<file path="config.mk">
export PLATFORM = ihp-sg13g2
export DESIGN_NAME = ir_blob_decoder
export DESIGN_NICKNAME = d
export VERILOG_FILES = /design/src/rtl/ir_blob_decoder.sv
export SDC_FILE = /design/constraint.sdc
export NUM_CORES = 1
export LEC_CHECK = 0
export ABC_AREA = 1
export ABC_CLOCK_PERIOD_IN_PS = 2600
export BUFFER_PORTS_ARGS = -buffer_cell sg13g2_buf_2
export CAP_MARGIN = 0
export CORE_UTILIZATION = 40
export CTS_BUF_LIST = sg13g2_buf_2
export CTS_CLUSTER_SIZE = 5
export DETAILED_ROUTE_END_ITERATION = 8
export PLACE_DENSITY_LB_ADDON = 0.05
export SLEW_MARGIN = 20
export SYNTH_ARGS = -nofsm -noshare
export SYNTH_HDL_FRONTEND = slang
export SYNTH_SLANG_ARGS = --single-unit
</file>
<file path="constraint.sdc">
create_clock -name clk -period 2.6 [get_ports clk]
set_clock_uncertainty 0.1 [all_clocks]
set_input_delay 0.78 -clock clk [delete_from_list [all_inputs] [get_ports clk]]
set_output_delay 0.78 -clock clk [all_outputs]
set_load 0.05 [all_outputs]
</file>
<file path="src/rtl/ir_blob_decoder.sv">
// rtl/ir_blob_decoder.sv - IR camera extended-mode frame decoder, first valid blob to x/y
module ir_blob_decoder #(
  parameter int MIRROR_X  = 0,
  parameter int MIRROR_Y  = 0,
  parameter int NUM_BLOBS = 4
) (
  input  logic        clk,
  input  logic        reset,
  input  logic [7:0]  data,
  input  logic        data_valid,
  input  logic        sof,
  output logic [10:0] x,
  output logic [10:0] y,
  output logic [3:0]  size,
  output logic        blob_present,
  output logic        xy_valid,
  output logic        frame_error
);

  localparam int IW = (NUM_BLOBS > 1) ? $clog2(NUM_BLOBS) : 1;
  localparam logic [IW-1:0] LAST_IDX = IW'(NUM_BLOBS - 1);

  typedef enum logic [2:0] {IDLE, XL, YL, HI, DONE} state_t;

  state_t        state_q;
  logic [IW-1:0] idx_q;
  logic          found_q;
  logic [7:0]    xl_q, yl_q;
  logic [9:0]    fx_q, fy_q;
  logic [3:0]    fs_q;
  logic [9:0]    x_q, y_q;
  logic [3:0]    size_q;
  logic          present_q, xy_valid_q, frame_error_q;

  logic [9:0] cur_x, cur_y, blob_x_d, blob_y_d;
  logic [3:0] blob_s_d;
  logic       cur_valid, take_d;

  function automatic logic [9:0] mirror(input logic [9:0] v, input int en);
    return (en != 0) ? (10'd1023 - v) : v;
  endfunction

  // The high byte completes the blob; an already-latched blob wins over it.
  assign cur_x     = {data[5:4], xl_q};
  assign cur_y     = {data[7:6], yl_q};
  assign cur_valid = !((cur_x == 10'h3FF) && (cur_y == 10'h3FF));
  assign take_d    = found_q | cur_valid;
  assign blob_x_d  = found_q ? fx_q : cur_x;
  assign blob_y_d  = found_q ? fy_q : cur_y;
  assign blob_s_d  = found_q ? fs_q : data[3:0];

  always_ff @(posedge clk or posedge reset) begin
    if (reset) begin
      state_q       <= IDLE;
      idx_q         <= '0;
      found_q       <= 1'b0;
      xl_q          <= '0;
      yl_q          <= '0;
      fx_q          <= '0;
      fy_q          <= '0;
      fs_q          <= '0;
      x_q           <= '0;
      y_q           <= '0;
      size_q        <= '0;
      present_q     <= 1'b0;
      xy_valid_q    <= 1'b0;
      frame_error_q <= 1'b0;
    end else begin
      xy_valid_q    <= 1'b0;
      frame_error_q <= 1'b0;
      if (data_valid && sof) begin
        // A header restarts the frame; mid-frame it also flags the abort.
        if (state_q == XL || state_q == YL || state_q == HI) frame_error_q <= 1'b1;
        state_q <= XL;
        idx_q   <= '0;
        found_q <= 1'b0;
      end else begin
        unique case (state_q)
          IDLE: state_q <= IDLE;
          DONE: state_q <= IDLE;
          XL: if (data_valid) begin
            xl_q    <= data;
            state_q <= YL;
          end
          YL: if (data_valid) begin
            yl_q    <= data;
            state_q <= HI;
          end
          HI: if (data_valid) begin
            if (!found_q && cur_valid) begin
              found_q <= 1'b1;
              fx_q    <= cur_x;
              fy_q    <= cur_y;
              fs_q    <= data[3:0];
            end
            if (idx_q == LAST_IDX) begin
              state_q    <= DONE;
              xy_valid_q <= 1'b1;
              present_q  <= take_d;
              if (take_d) begin
                x_q    <= mirror(blob_x_d, MIRROR_X);
                y_q    <= mirror(blob_y_d, MIRROR_Y);
                size_q <= blob_s_d;
              end
            end else begin
              idx_q   <= idx_q + IW'(1);
              state_q <= XL;
            end
          end
          default: state_q <= IDLE;
        endcase
      end
    end
  end

  assign x            = {1'b0, x_q};
  assign y            = {1'b0, y_q};
  assign size         = size_q;
  assign blob_present = present_q;
  assign xy_valid     = xy_valid_q;
  assign frame_error  = frame_error_q;

endmodule

</file>
---- Word-level counts from Yosys, hierarchy flattened ----
Cells that the tools add are included.
storage, ports and cells
  register bits after elaboration ......... 73
  input port bits ......................... 12
  output and inout bits ................... 29
  logic and storage cells ................. 68
cells by class
  add/subtract/negate cells ............... 1
  eq/ne operators ......................... 10
  multiplexer cells ....................... 23
  bitwise gates (word level) .............. 2
  reductions and logical operators ........ 18
operators by type and width
  cell                                                 number
  equality test 10 bit, second input constant          2
  two-way mux 10 bit                                   2
  two-way mux 3 bit                                    5
  AND reduction 3 bit                                  5
  two-way mux 1 bit                                    10
  != test 3 bit, second input constant                 3
  case mux 3 bit (3 select lines)                      1
  two-way mux 2 bit                                    4
  AND reduction 4 bit                                  2
  equality test 3 x 2 -> 1 bit, second input constant  2
  nonzero test 2 bit                                   3
  AND reduction 5 bit                                  1
  two-way mux 4 bit                                    1
  equality test 3 x 1 -> 1 bit, second input constant  1
  logical AND 1 bit                                    3
  adder 2 x 1 -> 2 bit, second input constant          1
  equality test 2 bit, second input constant           1
  zero test 1 bit                                      2
  logical OR 1 bit                                     2
  != test 2 bit, second input constant                 1
  inverter 1 bit                                       1
  OR 1 bit                                             1

---- Depth between registers and ports, before layout ----
Gate-level depths: netlist (run 1).
  depth in word-level cells ............... 8
  gate-level depth with buffers ........... 10
  mapped depth without buffers ............ 8

---- Worst setup path before layout (run 1) ----
OpenSTA, ideal clock, no wires.
  kind .................................... in2reg
  from .................................... input port data[6]
  to ...................................... register size_q[0] (netlist: size[0])
  library setup time ...................... 0.119 ns
  arrival time ............................ 1.453 ns
  setup slack ............................. 0.928 ns
  stages .................................. 10
  cells stage by stage .................... nand2_1 -> nor2_1 -> nand2_1 -> nor2b_1 -> nand3_1 -> buf_1 -> nand2_2 -> buf_2 -> nand2_1 -> nand2_1
between the ends
  longest elaborated chain between the ends .. 5
RTL lines
  item                           RTL line  source
  start, declared                9         input logic [7:0] data,
  equality test 10 bit           46        assign cur_valid = !((cur_x == 10'h3FF) && (cur_y == 10'h3FF));
  logical AND 1 bit              46
  zero test 1 bit                46
  OR 1 bit                       47        assign take_d = found_q | cur_valid;
  AND reduction 5 bit (no line)  --
  end signal, assigned           103       size_q <= blob_s_d;
  end, declared                  32        logic [3:0] size_q;
Every way passes these cells.
A chain may end at the register's enable or synchronous reset.

---- Worst setup path after layout (run 1) ----
  from .................................... input port data_valid
  to ...................................... register y_q[5]
between the ends
  longest elaborated chain between the ends .. 3
RTL lines
  item                             RTL line  source
  start, declared                  10        input logic data_valid,
  logical AND 1 bit                71        if (data_valid && sof) begin
  inverter 1 bit (no line)         --
  AND reduction 5 bit (no line) *  --
  end signal, assigned             102       y_q <= mirror(blob_y_d, MIRROR_Y);
  end, declared                    31        logic [9:0] x_q, y_q;
Every way passes the cells marked *; elsewhere a longest branch is shown, timed or not.

==> reports/qor.yml, run 1 <==
outcome:
  status: "finished, violations left"
  violations: "fanout limit"
floorplan:
  start_util_pct: 41.9
  rows: 31
  dieArea_um2: 24700
  die_w_um: 157
  taps: 0
  io_pins: 41
  core_um2: 14200
  die_y_um: 157
grt:
  grt_max_degree: 17
  use_metal2_pct: 13.8
  busiest_layer: "Metal2"
  grt_pass1_vias: 2841
  gr-usage-metal3_pct: 11.1
  grt_pass1_wl_mm: 17.0
  antenna_found_initial: 0
  grtUsagemetal4_pct: 0
  overflow: 0
  grt_util_all_layers_pct: 6.18
power:
  leakagePower_nw: 491
  p_per_area_nw_per_um2: 481
  ir_drop_mv: 9.79
min_path:
  hold_depth: 2
  worstHoldStart: "y_q[7]$_DFFE_PP0P_"
  hold_path.class: "reg2reg"
  hold_end: "y_q[7]$_DFFE_PP0P_"
placement:
  io_buffer_count: 38
  gp_congestion: 0.479
  pre_cts_ws_ns: 0.471
  dpl.hpwl_mm: 7.96
synth:
  yosysWarnings: 1
  yosysUniqueCellTypes: 20
  ys_top_cells_by_area: "dfrbpq_1 (60%), nand2_1 (16%), o21ai_1 (10%), nand3_1 (3.8%), inv_1 (2.7%)"
  syn_area_um2: 5960
  netlist.top_cell.by_area: "dfrbpq_1"
  synth.yosys.seq_area_share_pct: 60.0
  synth-seq-cells: 73
  syn_inst: 378
  avgSynthCellArea_um2: 15.8
  yosysTopAreaCellShare_pct: 60.0
route:
  drtAntennaViolNets: 0
  wl_per_cell_um: 22.5
  firstDrtPassIters: 4
  drtIter0Drc: 89
  viasPerCell: 5.70
  drcViolationCount: 0
  wirelength_mm: 10.4
  dr_total_vias: 2640
clock_tree:
  clk_pin_slew_ns: 0.06
  postCtsSetupBuffers: 0
  cts_max_path_buffers: 2
  cts-root-buf: "buf_2"
  clock_latency_ns: 0.33
  h-tree-depth: 4
  ctsResizeCount: 0
  ctsHoldBuffers: 0
  cts_tree: "built"
  cts_buffers: 17
  clock_sinks: 73
sta:
  rsz0062_at_grt: "false"
  holdWs_ns: 0.190
  slew_headroom_pct: 90.3
  hold_violations: 0
  setup_ws_ns: 0.824
  fin_tns_setup_ns: 0
  drv_fanout: 1
  drv_slew: 0
  tightest_slew_ns: 0.244
  post-route-min-period_ns: 1.78
  setup_viol_count_final: 0
  period_share_pct: 68.3
  max_clock_freq_mhz: 563
cells_and_area:
  drive_above_1_share_pct: 13.8
  fillers: 889
  layout_common_cells: "nand2_1 (133), dfrbpq_1 (73), o21ai_1 (69)"
  syn_to_final_growth_pct: 11.8
  diodes: 0
  mostFrequentLayoutCell: "nand2_1"
  fin_nets: 470
critical_path:
  rr_endpoint: "y_q[5]$_DFFE_PP0P_"
  path_class: "in2reg"
  arrival_ns: 1.89
  endpoint_kind: "flip-flop"
  r2r_start: "state_q[1]$_DFFE_PP0P_"
  startpoint_type: "primary input"
  required_ns: 2.71
  ff2ff_setup_slack_ns: 1.09
  rr_worst_depth: 8
  worstPathMaxFanout: 8
job:
  cap_violations: 0
[through the flow]
step	area (um^2)	instances	total power, W	util, %
finish	6670	463	0.00321	46.8
global placement	6470	439	0.00285	45.5
CTS	6670	463	0.00324	46.8
floorplan	5970	379	0.00265	-
detailed placement	6470	439	0.00286	45.5
global route	6670	463	0.00339	46.8
[power by group]
| part | internal (W) | switching, W | total [W] |
|---|---|---|---|
| clock | 0.000135 | 0.000254 | 0.000389 |
| sequential | 0.00202 | 0.000141 | 0.00216 |
| combinational | 0.000227 | 0.000432 | 0.000659 |
[flip-flops by register name, summed over array words and instances (netlist names)]
name / count
fs_q: 4
frame_error: 1
x_q: 10
xl_q: 8
fy_q: 10
idx_q: 2
found_q: 1
y_q: 10
xy_valid: 1
yl_q: 8
fx_q: 10
state_q: 3
blob_present: 1
size: 4
[worst max path at each step]
stage | slack, ns | from | end
floorplan | 0.24 | reset | blob_present$_DFFE_PP0P_
global placement | 0.47 | data_valid | y_q[4]$_DFFE_PP0P_
detailed placement | 0.47 | data_valid | y_q[7]$_DFFE_PP0P_
CTS | 0.82 | data_valid | y_q[7]$_DFFE_PP0P_
global route | 0.74 | data_valid | y_q[7]$_DFFE_PP0P_
finish | 0.82 | data_valid | y_q[5]$_DFFE_PP0P_
[cell type report]
cell class / count / area (um^2) / share of cell area, %
sequential: 73 / 3580 / 53.6
inverter: 31 / 171 / 2.56
clock inverter: 7 / 38.1 / 0.572
tie: 2 / 14.5 / 0.218
clock buffer: 17 / 154 / 2.31
multi-input combinational: 251 / 2040 / 30.6
timing repair buffer: 82 / 670 / 10.0
[cells by family (layout without fill, tap and decap cells)]
family	Yosys count	after routing	share of synthesized area [%]
AOI/OAI and AO/OA	72	72	11.1
buffers and inverters	53	137	5.66
DFF	73	73	60.0
other	1	2	0.122
and+or+nand+nor	179	179	23.2
[critical path, stage by stage]
cell and delay, ns:
buf_2 0.07, nor2b_2 0.13, nand2_2 0.10, nor2_2 0.21
buf_1 0.23, buf_1 0.20, nand3_1 0.11, nand2_1 0.05
[cells in the mapped netlist, drive strengths merged]
library cell  instances
nand2               135
dfrbpq               73
o21ai                69
inv                  31
nand3                25
buf                  22
nor2                 10
nor3                  3
a21o                  2
and2                  2
nand2b                2
nor2b                 2
a21oi                 1
tielo                 1
[per-layer routing]
metal / wire length (um) / up-vias / share of wire, %
Metal1: - / 1428 / -
Metal2: 5080 / 1198 / 49
Metal3: 5200 / 14 / 50
Metal4: 143 / 0 / 1.4
Metal5: 0 / - / 0
Power figures use the tool's default switching activity.
==> run 2, diff against run 1 <==
--- a/config.mk
+++ b/config.mk
@@ -6,7 +6,7 @@
 export NUM_CORES = 1
 export LEC_CHECK = 0
 export ABC_AREA = 1
-export ABC_CLOCK_PERIOD_IN_PS = 2600
+export ABC_CLOCK_PERIOD_IN_PS = 1500
 export BUFFER_PORTS_ARGS = -buffer_cell sg13g2_buf_2
 export CAP_MARGIN = 0
 export CORE_UTILIZATION = 40
==> constraint.sdc (replaced) <==
create_clock -name clk -period 1.5 [get_ports clk]
set_clock_uncertainty 0.1 [all_clocks]
set_input_delay 0.45 -clock clk [delete_from_list [all_inputs] [get_ports clk]]
set_output_delay 0.45 -clock clk [all_outputs]
set_load 0.05 [all_outputs]
==> run 2 against run 1 <==
The run still ends with fanout limit unresolved. Routed wire length is 1.8% higher. Core utilization is 1.5 points higher. Design area is 3.2% higher. Sequential power is 74% higher. First-iteration DRC count is 4.5% higher. Die area stayed put. Sequential cell count stayed put. Largest power group unchanged.
==> reports/qor.yml, run 2 (synthesis gave the netlist of run 1 again) <==
outcome:
  status: "finished, violations left"
  violations: "fanout limit"
floorplan:
  rows: 31
  core_um2: 14200
  start_util_pct: 41.9
  io_pins: 41
  die_y_um: 157
  dieArea_um2: 24700
  die_w_um: 157
  taps: 0
sta:
  max_clock_freq_mhz: 804
  rsz0062_at_grt: "false"
  hold_violations: 0
  period_share_pct: 82.9
  slew_headroom_pct: 91.3
  post-route-min-period_ns: 1.24
  drv_fanout: 1
  fin_tns_setup_ns: 0
  tightest_slew_ns: 0.219
  drv_slew: 0
  setup_viol_count_final: 0
route:
  drt-metal2-wl_mm: 5.37
  drtAntennaViolNets: 0
  routed-wl-metal3_mm: 5.20
  viasPerCell: 5.53
  metal4WireLength_um: 42
  wl_per_cell_um: 22.3
  firstDrtPassIters: 4
  wirelength_mm: 10.6
  drcViolationCount: 0
  drtIter0Drc: 93
  dr_total_vias: 2627
grt:
  antenna_found_initial: 0
  overflow: 0
  grt_pass1_vias: 2857
  grt_max_degree: 17
  grt_util_all_layers_pct: 6.26
  grt_pass1_wl_mm: 17.2
placement:
  place_inst: 451
  io_buffer_count: 38
  gp_congestion: 0.476
  placed_area_um2: 6690
  dpl.hpwl_mm: 8.16
cells_and_area:
  layout_common_cells: "nand2_1 (133), dfrbpq_1 (73), o21ai_1 (69)"
  fillers: 889
  drive_above_1_share_pct: 17.5
  fin_nets: 482
  fin_cells: 475
  ff_latch_area_um2: 3580
  multi_input_area_um2: 2040
  diodes: 0
  design_area_um2: 6880
  syn_to_final_growth_pct: 15.4
  fin_util_pct: 48.4
  mostFrequentLayoutCell: "nand2_1"
power:
  leakagePower_nw: 479
  ir_drop_mv: 14.1
  p_per_area_nw_per_um2: 812
critical_path:
  worstPathMaxFanout: 8
  required_ns: 1.61
  startpoint_type: "flip-flop"
  arrival_ns: 1.35
  path_class: "reg2reg"
  endpoint_kind: "flip-flop"
clock_tree:
  cts-root-buf: "buf_2"
  clk_pin_slew_ns: 0.06
  cts_tree: "built"
  cts_max_path_buffers: 2
  clock_latency_ns: 0.33
  postCtsSetupBuffers: 0
  ctsHoldBuffers: 0
  clock_sinks: 73
  ctsResizeCount: 0
  cts_buffers: 17
  h-tree-depth: 4
job:
  cap_violations: 0
min_path:
  hold_path.class: "reg2reg"
[run 2: cell types whose count changed in the layout (fill, tap and decap cells not counted), sizes merged]
cell,previous run,this run
buf,99,111
[run 2: path summary, 6_finish.rpt]
path / start / endpoint / slack [ns] / cells past startpoint
worst max-delay path: yl_q[5]$_DFFE_PP0P_ / y_q[6]$_DFFE_PP0P_ / 0.26 / 9
worst min-delay path: x_q[5]$_DFFE_PP0P_ / x_q[5]$_DFFE_PP0P_ / 0.19 / 2
worst max register to register: yl_q[5]$_DFFE_PP0P_ / y_q[6]$_DFFE_PP0P_ / 0.26 / 9
worst min register to register: x_q[5]$_DFFE_PP0P_ / x_q[5]$_DFFE_PP0P_ / 0.19 / 2
max in group asynchronous: reset / x_q[0]$_DFFE_PP0P_ / 0.62 / 4
min in group asynchronous: reset / size[2]$_DFFE_PP0P_ / 0.32 / 2
[run 2: cell type report]
type                       instances  share of cell area (%)
clock inverter                     7                   0.554
sequential                        73                    52.0
tie                                2                   0.211
clock buffer                      17                    2.24
inverter                          31                    2.50
multi-input combinational        251                    29.7
timing repair buffer              94                    12.8
[run 2: routing by layer]
metal   vias to the layer above  GRT usage (%)  share of wire [%]
Metal5                        -              0                  0
Metal4                        0              0               0.40
Metal3                       10           11.1                 49
Metal2                     1170           14.1                 51
Metal1                     1447              -                  -
[run 2: per-stage QoR]
stage / hold WS (ns) / power (W) / setup slack (ns)
after floorplan: 0.168 / 0.00458 / 0.108
after global placement: 0.176 / 0.00498 / 0.00504
after detailed placement: 0.178 / 0.00499 / -0.0107
after CTS: 0.196 / 0.00564 / 0.225
after global routing: 0.175 / 0.00590 / 0.102
final: 0.192 / 0.00559 / 0.256
[run 2: worst max-delay path: stages, from the launching register on]
cell      delay [ns]
dfrbpq_1        0.21
nand2_1         0.07
nor2_1          0.09
nand2_1         0.06
nor2b_1         0.09
nand3_1         0.13
buf_4           0.13
buf_1           0.13
nand3_1         0.06
nand2_1         0.05
[run 2: power breakdown]
group	internal, W	total (W)	switching (W)
clock network	0.000234	0.000663	0.000428
logic	0.000423	0.00118	0.000753
registers	0.00350	0.00375	0.000251
total	0.00416	0.00559	0.00143
==> run 3, diff against run 2 <==
--- a/config.mk
+++ b/config.mk
@@ -6,7 +6,7 @@
 export NUM_CORES = 1
 export LEC_CHECK = 0
 export ABC_AREA = 1
-export ABC_CLOCK_PERIOD_IN_PS = 1500
+export ABC_CLOCK_PERIOD_IN_PS = 1130
 export BUFFER_PORTS_ARGS = -buffer_cell sg13g2_buf_2
 export CAP_MARGIN = 0
 export CORE_UTILIZATION = 40
==> constraint.sdc (replaced) <==
create_clock -name clk -period 1.13 [get_ports clk]
set_clock_uncertainty 0.1 [all_clocks]
set_input_delay 0.339 -clock clk [delete_from_list [all_inputs] [get_ports clk]]
set_output_delay 0.339 -clock clk [all_outputs]
set_load 0.05 [all_outputs]
==> run 3 against run 2 <==
The run ends with fanout limit, setup timing unresolved. Setup slack got worse by 0.29 ns. Via count is 9.3% higher. Critical path depth is 2 higher. Power is 48% higher. Combinational power rose by 99%. Critical endpoint is now fx_q[0]$_DFFE_PP0P_. Largest cell class unchanged.
==> reports/qor.yml, run 3 (synthesis gave the netlist of run 1 again) <==
outcome:
  status: "finished, violations left"
  violations: "fanout limit, setup timing"
floorplan:
  dieArea_um2: 24700
  rows: 31
  start_util_pct: 41.9
  io_pins: 41
  die_y_um: 157
  die_w_um: 157
  taps: 0
  core_um2: 14200
sta:
  fin_tns_setup_ns: -0.277
  setup_ws_ns: -0.0366
  max_clock_freq_mhz: 857
  hold_violations: 0
  period_share_pct: 103
  setup_viol_count_final: 33
  tightest_slew_ns: 0.198
  drv_slew: 0
  rsz0062_at_grt: "true"
  slew_headroom_pct: 92.1
  drv_fanout: 1
  post-route-min-period_ns: 1.17
grt:
  overflow: 0
  gr-usage-metal3_pct: 11.0
  grt_pass1_vias: 3000
  use_metal2_pct: 15.8
  busiest_layer: "Metal2"
  grt_util_all_layers_pct: 6.57
  grt_max_degree: 17
  antenna_found_initial: 0
  grtUsagemetal4_pct: 0
  grt_pass1_wl_mm: 18.2
route:
  drtAntennaViolNets: 0
  dr_total_vias: 2871
  drtIter0Drc: 123
  wl_per_cell_um: 21.3
  viasPerCell: 5.32
  drcViolationCount: 0
  wirelength_mm: 11.5
  firstDrtPassIters: 4
critical_path:
  cp_slowest_cell: "dfrbpq_2"
  startpoint_type: "flip-flop"
  ff2ff_setup_slack_ns: -0.04
  crit_top_cell: "nand2_2"
  cp-endpoint: "fx_q[0]$_DFFE_PP0P_"
  cp_cell_sequence: "nand2_2, nor2_2, nand2_2, nor2b_2, buf_1, nand2_2, nand2_2, buf_8, buf_8, nand2_2, o21ai_1"
  rr_endpoint: "fx_q[0]$_DFFE_PP0P_"
  required_ns: 1.23
  arrival_ns: 1.26
  r2r_start: "yl_q[4]$_DFFE_PP0P_"
  worstPathMaxFanout: 8
  setup.worst_path.start: "yl_q[4]$_DFFE_PP0P_"
  endpoint_kind: "flip-flop"
  path_class: "reg2reg"
  rr_worst_depth: 11
  cpPeakStageDelay_ns: 0.20
cells_and_area:
  fin_cells: 540
  fin_nets: 547
  syn_to_final_growth_pct: 42.2
  diodes: 0
  drive_above_1_share_pct: 34.3
  mostFrequentLayoutCell: "nand2_1"
  layout_common_cells: "nand2_1 (87), buf_1 (78), o21ai_1 (69)"
clock_tree:
  cts_buffers: 17
  cts_max_path_buffers: 2
  clock_latency_ns: 0.33
  h-tree-depth: 4
  clock_sinks: 73
  clk_pin_slew_ns: 0.07
  cts_tree: "built"
  cts-root-buf: "buf_2"
min_path:
  hold_path.class: "in2async"
power:
  p_per_area_nw_per_um2: 973
  ir_drop_mv: 7.16
  finalPower_w: 0.00825
  leakagePower_nw: 423
placement:
  place_inst: 482
  dpl.hpwl_mm: 8.42
  gp_congestion: 0.484
  io_buffer_count: 38
job:
  cap_violations: 0
==> run 3: layer usage <==
layer | routed length (um) | vias up
Metal1 | - | 1578
Metal2 | 6330 | 1277
Metal3 | 5090 | 16
Metal4 | 79 | 0
Metal5 | 0 | -
==> run 3: layout make-up <==
cell class,count,area (um^2)
Clock buffer,17,154
Clock inverter,7,38.1
Fill cell,770,5750
Inverter,31,183
Multi-Input combinational cell,251,2240
Sequential cell,73,3620
Tie cell,2,14.5
Timing Repair Buffer,159,2230
==> run 3: worst min path at each step <==
stage                        startpoint                   to  slack [ns]
finish                            reset  fs_q[2]$_DFFE_PP0P_        0.14
global route                      reset  fs_q[2]$_DFFE_PP0P_        0.08
CTS                               reset  fs_q[2]$_DFFE_PP0P_        0.14
detailed placement   y_q[9]$_DFFE_PP0P_   y_q[9]$_DFFE_PP0P_        0.18
global placement     y_q[7]$_DFFE_PP0P_   y_q[7]$_DFFE_PP0P_        0.17
floorplan           fx_q[0]$_DFFE_PP0P_  fx_q[0]$_DFFE_PP0P_        0.17
==> run 3: through the flow <==
stage                     util (%)  worst slack [ns]  cell area (um^2)  hold WS [ns]
after global placement        49.8            -0.275              7090         0.174
after detailed placement      49.8            -0.294              7090         0.176
after global routing          59.6            -0.117              8480        0.0842
final                         59.6           -0.0366              8480         0.142
after CTS                     52.7           -0.0552              7500         0.139
after floorplan                  -           -0.0807              6010         0.167
==> run 3: where the power goes <==
group          switching [W]  internal, W  total, W
clock               0.000587     0.000311  0.000898
sequential          0.000328      0.00468   0.00501
combinational        0.00123      0.00111   0.00235
total                0.00215      0.00611   0.00825
==> run 3: worst max-delay path, delay by kind of cell (launching register included) <==
family                 cells  cell delay (ns)
buffers and inverters      3             0.27
AND/OR/NAND/NOR            7             0.41
AO/OA/AOI/OAI              1             0.05
flip-flops                 1             0.20
==> run 3: timing repair <==
item / CTS / global route
setup buffers: 11 / 26
pin swaps: 6 / 19
gates resized for setup: 22 / 135
setup endpoints to repair: 55 / 90
hold buffers: 0 / 0
